### config.mk
export PLATFORM = asap7
export DESIGN_NAME = uart_word_assembler
export DESIGN_NICKNAME = d
export VERILOG_FILES = /design/src/rtl/uart_word_assembler.sv
export SDC_FILE = /design/constraint.sdc
export NUM_CORES = 1
export LEC_CHECK = 0
export ABC_AREA = 0
export BUFFER_PORTS_ARGS = -buffer_cell BUFx4_ASAP7_75t_R
export CAP_MARGIN = 20
export CORE_AREA = 2 2 15.9 16.1
export CORNER = BC
export DETAILED_ROUTE_END_ITERATION = 10
export DIE_AREA = 0 0 17.9 18.1
export GPL_TIMING_DRIVEN = 0
export MAX_ROUTING_LAYER = M5
export PLACE_DENSITY = 0.53
export SLEW_MARGIN = 20
export SYNTH_ARGS = -nofsm -noshare
export SYNTH_HDL_FRONTEND = slang
export SYNTH_SLANG_ARGS = --single-unit
### constraint.sdc
# times in ps, capacitances in fF
create_clock -name clk -period 250 [get_ports clk]
set_clock_uncertainty 5 [all_clocks]
set_input_delay 0 -clock clk [delete_from_list [all_inputs] [get_ports clk]]
set_output_delay 0 -clock clk [all_outputs]
set_load 2 [all_outputs]
### src/rtl/uart_word_assembler.sv
// Packs bytes from a UART receiver into words, queues completed words in a small FIFO,
// and presents them on a valid/ready interface with timeout abort and overflow reporting.
module uart_word_assembler #(
    parameter int WORD_WIDTH     = 16,
    parameter int LSB_FIRST      = 1,
    parameter int SYNC_STAGES    = 3,
    parameter int FIFO_DEPTH     = 4,
    parameter int TIMEOUT_CYCLES = 0
) (
    input  logic                            clk,
    input  logic                            rst,
    input  logic                            uart_byte_ready,
    input  logic [7:0]                      uart_byte,
    output logic [WORD_WIDTH-1:0]           word_data,
    output logic                            word_valid,
    input  logic                            word_ready,
    output logic [$clog2(FIFO_DEPTH+1)-1:0] fifo_count,
    output logic                            overflow,
    output logic                            timeout_err
);

    localparam int BPW    = WORD_WIDTH / 8;
    localparam int IDX_W  = (BPW > 1) ? $clog2(BPW) : 1;
    localparam int PTR_W  = $clog2(FIFO_DEPTH);
    localparam int CNT_W  = $clog2(FIFO_DEPTH + 1);
    localparam int TCNT_W = (TIMEOUT_CYCLES > 0) ? $clog2(TIMEOUT_CYCLES + 1) : 1;
    localparam logic [IDX_W-1:0]  IDX_LAST = IDX_W'(BPW - 1);
    localparam logic [TCNT_W-1:0] TCNT_LAST =
        (TIMEOUT_CYCLES > 0) ? TCNT_W'(TIMEOUT_CYCLES - 1) : TCNT_W'(0);
    localparam logic [SYNC_STAGES:0] EDGE_PATTERN = {1'b0, {SYNC_STAGES{1'b1}}};

    function automatic logic [WORD_WIDTH-1:0] insert_byte(
        input logic [WORD_WIDTH-1:0] w,
        input logic [IDX_W-1:0]      i,
        input logic [7:0]            b
    );
        logic [WORD_WIDTH-1:0] r;
        r = w;
        for (int j = 0; j < BPW; j++) begin
            if (i == IDX_W'(j)) begin
                if (LSB_FIRST != 0) r[8*j +: 8] = b;
                else                r[WORD_WIDTH-1-8*j -: 8] = b;
            end
        end
        return r;
    endfunction

    logic [SYNC_STAGES:0]  rdy_hist;
    logic [IDX_W-1:0]      idx;
    logic [WORD_WIDTH-1:0] word_buf;
    logic [WORD_WIDTH-1:0] word_next;
    logic [TCNT_W-1:0]     tcnt;
    logic                  capture;
    logic                  last_byte;
    logic                  expire;

    logic [WORD_WIDTH-1:0] mem [FIFO_DEPTH];
    logic [PTR_W-1:0]      wr_ptr;
    logic [PTR_W-1:0]      rd_ptr;
    logic                  push;
    logic                  pop;
    logic                  full;
    logic                  accept;

    // Capture only once the history shows a low sample followed by SYNC_STAGES highs,
    // which both qualifies stability and limits capture to one per excursion.
    assign capture   = (rdy_hist == EDGE_PATTERN);
    assign last_byte = (idx == IDX_LAST);
    assign word_next = insert_byte(word_buf, idx, uart_byte);
    assign expire    = (TIMEOUT_CYCLES > 0) && (idx != '0) && !capture && (tcnt == TCNT_LAST);

    always_ff @(posedge clk) begin
        if (rst) begin
            rdy_hist    <= '1;
            idx         <= '0;
            word_buf    <= '0;
            tcnt        <= '0;
            timeout_err <= 1'b0;
        end else begin
            rdy_hist    <= {rdy_hist[SYNC_STAGES-1:0], uart_byte_ready};
            timeout_err <= expire;
            if (capture) begin
                tcnt <= '0;
                if (last_byte) begin
                    idx      <= '0;
                    word_buf <= '0;
                end else begin
                    idx      <= idx + IDX_W'(1);
                    word_buf <= word_next;
                end
            end else if (expire) begin
                idx      <= '0;
                word_buf <= '0;
                tcnt     <= '0;
            end else if ((TIMEOUT_CYCLES > 0) && (idx != '0)) begin
                tcnt <= tcnt + TCNT_W'(1);
            end
        end
    end

    // Output FIFO: a push while full proceeds only if the head leaves at the same edge.
    assign push       = capture && last_byte;
    assign word_valid = (fifo_count != '0);
    assign pop        = word_valid && word_ready;
    assign full       = (fifo_count == CNT_W'(FIFO_DEPTH));
    assign accept     = push && (!full || pop);
    assign word_data  = word_valid ? mem[rd_ptr] : '0;

    always_ff @(posedge clk) begin
        if (accept) mem[wr_ptr] <= word_next;
    end

    always_ff @(posedge clk) begin
        if (rst) begin
            wr_ptr     <= '0;
            rd_ptr     <= '0;
            fifo_count <= '0;
            overflow   <= 1'b0;
        end else begin
            if (accept) wr_ptr <= wr_ptr + PTR_W'(1);
            if (pop)    rd_ptr <= rd_ptr + PTR_W'(1);
            if (accept && !pop)      fifo_count <= fifo_count + CNT_W'(1);
            else if (!accept && pop) fifo_count <= fifo_count - CNT_W'(1);
            if (push && !accept)     overflow <= 1'b1;
        end
    end

endmodule

==> results.ini, run 1 <==
[grt]
grt_pass1_wl_um = 2090
grt-ovfl-total = 0
grt_max_degree = 16
grt_pass1_vias = 4056
grt_usage = 0.0671

[critical_path]
cp_slowest_cell = DFFHQNx1
path_cells = INVx1, BUFx2, OA211x2, OA21x2, BUFx4
critPathLaunchType = register
arrival_ps = 228
cpPeakStageDelay_ps = 54
crit_type = reg2out
path_max_fanout = 10
end_kind = output pin
critPathRequiredTime_ps = 245

[power]
power_frac_seq = 0.566
clkPwrFrac = 0.388
p_sw_mw = 0.234
swShare = 0.229
total_leakage_power_nw = 58.4
p_comb_frac = 0.046
p_per_area_nw_per_um2 = 13400
p_int_mw = 0.784
peakVddDrop_mv = 4.20

[die]
row_count = 51
start_util = 0.346
core_area_um2 = 190
pin_count = 34
die_h_um = 18.1
die_area_um2 = 324
die_w_um = 17.9

[layout]
fin_cells = 668
final_util = 0.398
fillers = 926
layout-drive-gt1-share = 0.456
multi_input_area_um2 = 32.0
syn_to_final_growth_pct = 15.0
antennaDiodeCount = 0
nets = 573
regArea_um2 = 27.7

[yosys]
async_flop_share = 0
ys_warn_count = 1
synth_cells = 496
syn_avg_cell_area_um2 = 0.133
yosysSeqAreaShare = 0.420
synth-seq-cells = 95
synth_most_common_cell = DFFHQNx1
netlist_top_cells_count = DFFHQNx1, NAND2x1, OA21x2
synth_top_cell_by_area = DFFHQNx1
synthTopCellsByArea = DFFHQNx1, NAND2x1, OA21x2, AOI21x1, OA211x2
synth_area_um2 = 65.9
synth_ff_type = DFFHQNx1
post-synth-top-area-fraction = 0.420
syn-num-nets = 508
yosysUniqueCellTypes = 32

[timing]
timing.setup.tns_ps = 0
max_freq_ghz = 4.29
finalMaxSlewViolations = 0
fin_crit_ps = 233
tightestPinTransition_ps = 53.1
whs_ps = 2.30
finalHoldViolCount = 0
fin_ws_ps = 17.0
setup_violations = 0
rsz0062_at_grt = false
relSlewSlack = 0.834
timing.final.crit_share = 0.932

[route]
drc = 0
routedWlPerCell_um = 2.05
vias_per_cell = 6.40
drtIter0Drc = 101
routed_wl_um = 1370
drt-pass1-iter-count = 3
m2_length_um = 623
dr_wl_m3_um = 652
num_vias = 4274
route.antenna.remaining_nets = 0
routed-wl-m4_um = 58

[placement]
dp.cells = 630
gp_congestion = 0.575
hpwlAfterDp_um = 1020
portBuffers = 32
pre_cts_slack_ps = 35.0

[hold_path]
hold_path_class = in2reg

[job]
drv_cap = 0

[outcome]
outcome = completed

[clock_network]
postCtsSetupBuffers = 0
clockBufferDepth = 2
cts_tree = built
cts_made_buffers = 9
insertion_delay_ps = 50
cts_sinks = 95
h-tree-depth = 3
cts_root_buffer = BUFx4
clk_pin_slew_ps = 23

[through the flow]
| stage | cell area [um^2] | power, mW |
|---|---|---|
| 3_5_place_dp | 72.2 | 0.640 |
| 6_report | 75.8 | 1.02 |
| 5_1_grt | 75.8 | 1.04 |
| 2_1_floorplan | 65.9 | 0.627 |
| 4_1_cts | 75.6 | 1.02 |
| 3_3_place_gp | 72.2 | 0.640 |
[flip-flops by register name, summed over array words and instances, names as in the netlist, named ones only]
name        count
rd_ptr          2
word_buf       16
rdy_hist        4
fifo_count      3
wr_ptr          2
mem            64
overflow        1
idx             1
[metal layers]
layer	vias to the layer above	track usage	share of wire
M7	-	-	0
M6	0	-	0
M5	0	0.0160	0.024
M4	26	0.0120	0.042
M3	124	0.102	0.48
M2	2345	0.120	0.46
M1	1779	-	-
[placed cells by master, fill, tap and decap left out, types with 7 or more instances in the layout]
cell type	n
DFFHQNx1	94
NAND2x1	86
OA21x2	66
INVx1	48
BUFx2	41
BUFx4	41
AND2x2	35
AOI21x1	33
OA211x2	32
AND3x1	12
BUFx6f	10
AND4x2	8
AOI211x1	8
AND4x1	7
OR3x1	7
[cell type report]
| cell class | count | share of cell area |
|---|---|---|
| flip-flops and latches | 95 | 0.366 |
| multi-input cells | 314 | 0.423 |
| well taps | 102 | 0.0392 |
| clock buffers | 13 | 0.0235 |
| tie cells | 1 | 0.000577 |
| inverters | 53 | 0.0317 |
| repair buffers | 54 | 0.0642 |
| clock inverters | 3 | 0.00327 |
| plain buffers | 33 | 0.0492 |
[power groups by stage]
stage                     sequential (mW)  combinational [mW]  clock [mW]
after floorplan                     0.600              0.0265           0
after global placement              0.600              0.0399           0
after detailed placement            0.600              0.0398           0
after CTS                           0.576              0.0464       0.399
after global routing                0.577              0.0494       0.416
final                               0.576              0.0468       0.395
[final timing paths]
kind,to,slack (ps),cells after the start,start
setup reg to reg,mem[1][6]$_DFFE_PP_,32,8,rdy_hist[1]$_SDFF_PP1_
setup / recovery,word_data[12],17,5,register
hold reg to reg,mem[0][5]$_DFFE_PP_,32,1,mem[0][5]$_DFFE_PP_
hold / removal,word_buf[3]$_SDFFE_PP0P_,2,5,uart_byte[3]
[repair_timing]
item                       in CTS  in global routing
hold buffers                   20                  2
gates resized for setup         0                  2
setup endpoints to repair       0                  9
hold endpoints to repair       86                  2
[critical path, delay by kind of cell (launching register included)]
kind	cells	cell delay, ps
buffers and inverters	3	73
DFF	1	54
AOI/OAI and AO/OA	2	49
[cells by family after synthesis]
group,synth area share
AO/OA/AOI/OAI,0.248
AND/OR/NAND/NOR,0.228
flip-flops,0.420
other,0.000664
XOR/XNOR,0.00973
buffers and inverters,0.0929
No activity file was read; power rests on OpenSTA's default activity.
==> inputs of run 2 (changes only) <==
Settings changed: PLACE_DENSITY 0.53 to unset, PLACE_DENSITY_LB_ADDON set to 0.05.
==> run 2 against run 1 <==
Combinational power rose by 1%; flip-flop and latch count did not move; critical path depth did not move; core utilization barely moved; largest cell class unchanged.
==> results.ini, run 2 (synthesis results as in run 1) <==
[outcome]
outcome = completed

[route]
routedWlPerCell_um = 2.09  ; +2.0%
num_vias = 4254  ; -0.47%
drc = 0  ; unchanged
drt-pass1-iter-count = 3  ; unchanged
route.antenna.remaining_nets = 0  ; unchanged
drtIter0Drc = 78  ; -23%
routed_wl_um = 1400  ; +2.2%
routed-wl-m4_um = 57  ; -1.7%
dr_wl_m3_um = 632  ; -3.1%
vias_per_cell = 6.36  ; -0.62%
m2_length_um = 670  ; +7.5%

[power]
p_per_area_nw_per_um2 = 13400  ; -0.46%
power.total_mw = 1.01  ; -0.42%
total_leakage_power_nw = 58.4  ; about the same
peakVddDrop_mv = 3.12  ; -26%

[clock_network]
cts_root_buffer = BUFx4
cts_sinks = 95  ; unchanged
cts_made_buffers = 9  ; unchanged
insertion_delay_ps = 49  ; about the same
h-tree-depth = 3  ; unchanged
clk_pin_slew_ps = 21  ; about the same
cts_tree = built
postCtsSetupBuffers = 0  ; unchanged
clockBufferDepth = 2  ; unchanged

[timing]
finalHoldViolCount = 0  ; unchanged
relSlewSlack = 0.837  ; +0.00292
timing.final.crit_share = 0.947  ; +0.0152
fin_crit_ps = 237  ; +3.80 ps
tightestPinTransition_ps = 52.1  ; -0.935 ps
max_freq_ghz = 4.22  ; -1.6%
setup_violations = 0  ; unchanged
timing.setup.tns_ps = 0  ; unchanged
rsz0062_at_grt = false
finalMaxSlewViolations = 0  ; unchanged

[job]
drv_cap = 0  ; unchanged

[placement]
dp.cells = 630  ; unchanged
gp_congestion = 0.562  ; -2.2%
hpwlAfterDp_um = 1050  ; +3.2%
portBuffers = 32  ; unchanged

[die]
core_area_um2 = 190  ; unchanged
pin_count = 34  ; unchanged
row_count = 51  ; unchanged
die_h_um = 18.1  ; unchanged
start_util = 0.346  ; unchanged
die_w_um = 17.9  ; unchanged
die_area_um2 = 324  ; unchanged

[grt]
grt_usage = 0.0702  ; +0.00317
grt_max_degree = 15  ; -1
globalRoutem2Util = 0.131  ; +0.0104
top_usage_layer = M2
grt_pass1_wl_um = 2190  ; +4.8%
grt-ovfl-total = 0  ; unchanged
grt_use_m3 = 0.101  ; -0.000185
grt_pass1_vias = 4073  ; +0.42%
m4_usage = 0.0130  ; +0.000962

[layout]
top_register = mem
layout-drive-gt1-share = 0.455  ; -0.000804
largest_register_ffs = 64  ; unchanged
reg.largest.list = mem: 64 flops, word_buf: 16 flops, rdy_hist: 4 flops
nets = 574  ; +0.17%
antennaDiodeCount = 0  ; unchanged
final_cell_mix = DFFHQNx1, NAND2x1, OA21x2
syn_to_final_growth_pct = 15.1  ; about the same
final_common_cell = DFFHQNx1
fin_cells = 669  ; +0.15%

[critical_path]
path_buf_inv = 3  ; unchanged
arrival_ps = 232  ; +4 ps
path_cells = AND3x1, INVx1, BUFx2, OA21x2, BUFx4
cpPeakStageDelay_ps = 55  ; about the same
path_max_fanout = 10  ; unchanged
end_kind = output pin
crit_type = reg2out
cpLargestDelayFamily = buffers and inverters
cp_slowest_cell = DFFHQNx2
critPathRequiredTime_ps = 245  ; about the same
critPathLaunchType = register

[hold_path]
hold_path_class = in2reg

==> run 2: cell count changes in the layout (fill, tap and decap cells not counted) <==
cell   delta
BUFx2     +3
INVx3     -1
INVx5     -1
INVx2     -1
INVx1     +1
==> run 2: path summary, 6_finish.rpt <==
check,slack (ps),cells past startpoint,end,start
setup / recovery,13,5,word_data[6],fifo_count[1]$_SDFFE_PP0P_
hold / removal,2,5,word_buf[6]$_SDFFE_PP0P_,uart_byte[6]
setup reg to reg,34,7,mem[3][8]$_DFFE_PP_,rdy_hist[1]$_SDFF_PP1_
hold reg to reg,32,1,mem[0][3]$_DFFE_PP_,mem[0][3]$_DFFE_PP_
==> run 2: repair_timing <==
| action | in CTS | in global routing |
|---|---|---|
| endpoints found under the setup margin | 0 | 9 |
| hold buffers | 23 | 0 |
| resized for setup | 0 | 1 |
| hold endpoints to repair | 86 | 0 |
==> run 2: layout make-up <==
class                   instances  area, um^2
clock buffers                  15        1.92
fillers                       985         115
inverters                      53        2.39
clock inverters                 1      0.0729
plain buffers                  33        3.73
well taps                     102        2.97
tie cells                       1      0.0437
flip-flops and latches         95        27.7
repair buffers                 55        4.94
multi-input cells             314        32.0
==> run 2: worst min-delay path, delay by kind of cell <==
family                 cells  cell delay, ps
AOI/OAI and AO/OA          1               7
buffers and inverters      2              26
and+or+nand+nor            2              21
==> run 2: layer usage <==
layer  vias up  share of wire
M1        1781              -
M5           0          0.026
M2        2339           0.48
M4          29          0.041
M6           0              0
M3         105           0.45
M7           -              0
==> run 2: report_power, final <==
group          leakage (nW)  internal, mW  switching (mW)
Clock                  1.64         0.193           0.197
Combinational          42.5        0.0231          0.0241
Sequential             14.3         0.573         0.00356
Total                  58.4         0.789           0.224
==> run 2: per-stage QoR <==
stage               area, um^2   util  worst slack (ps)  hold slack (ps)
finish                    75.8  0.398              13.2             2.25
global route              75.8  0.398             0.735            0.150
CTS                       75.8  0.398              3.00            0.270
detailed placement        72.2  0.379              33.9             9.23
global placement          72.2  0.379              33.9             9.27
floorplan                 65.9      -              49.5            -9.74
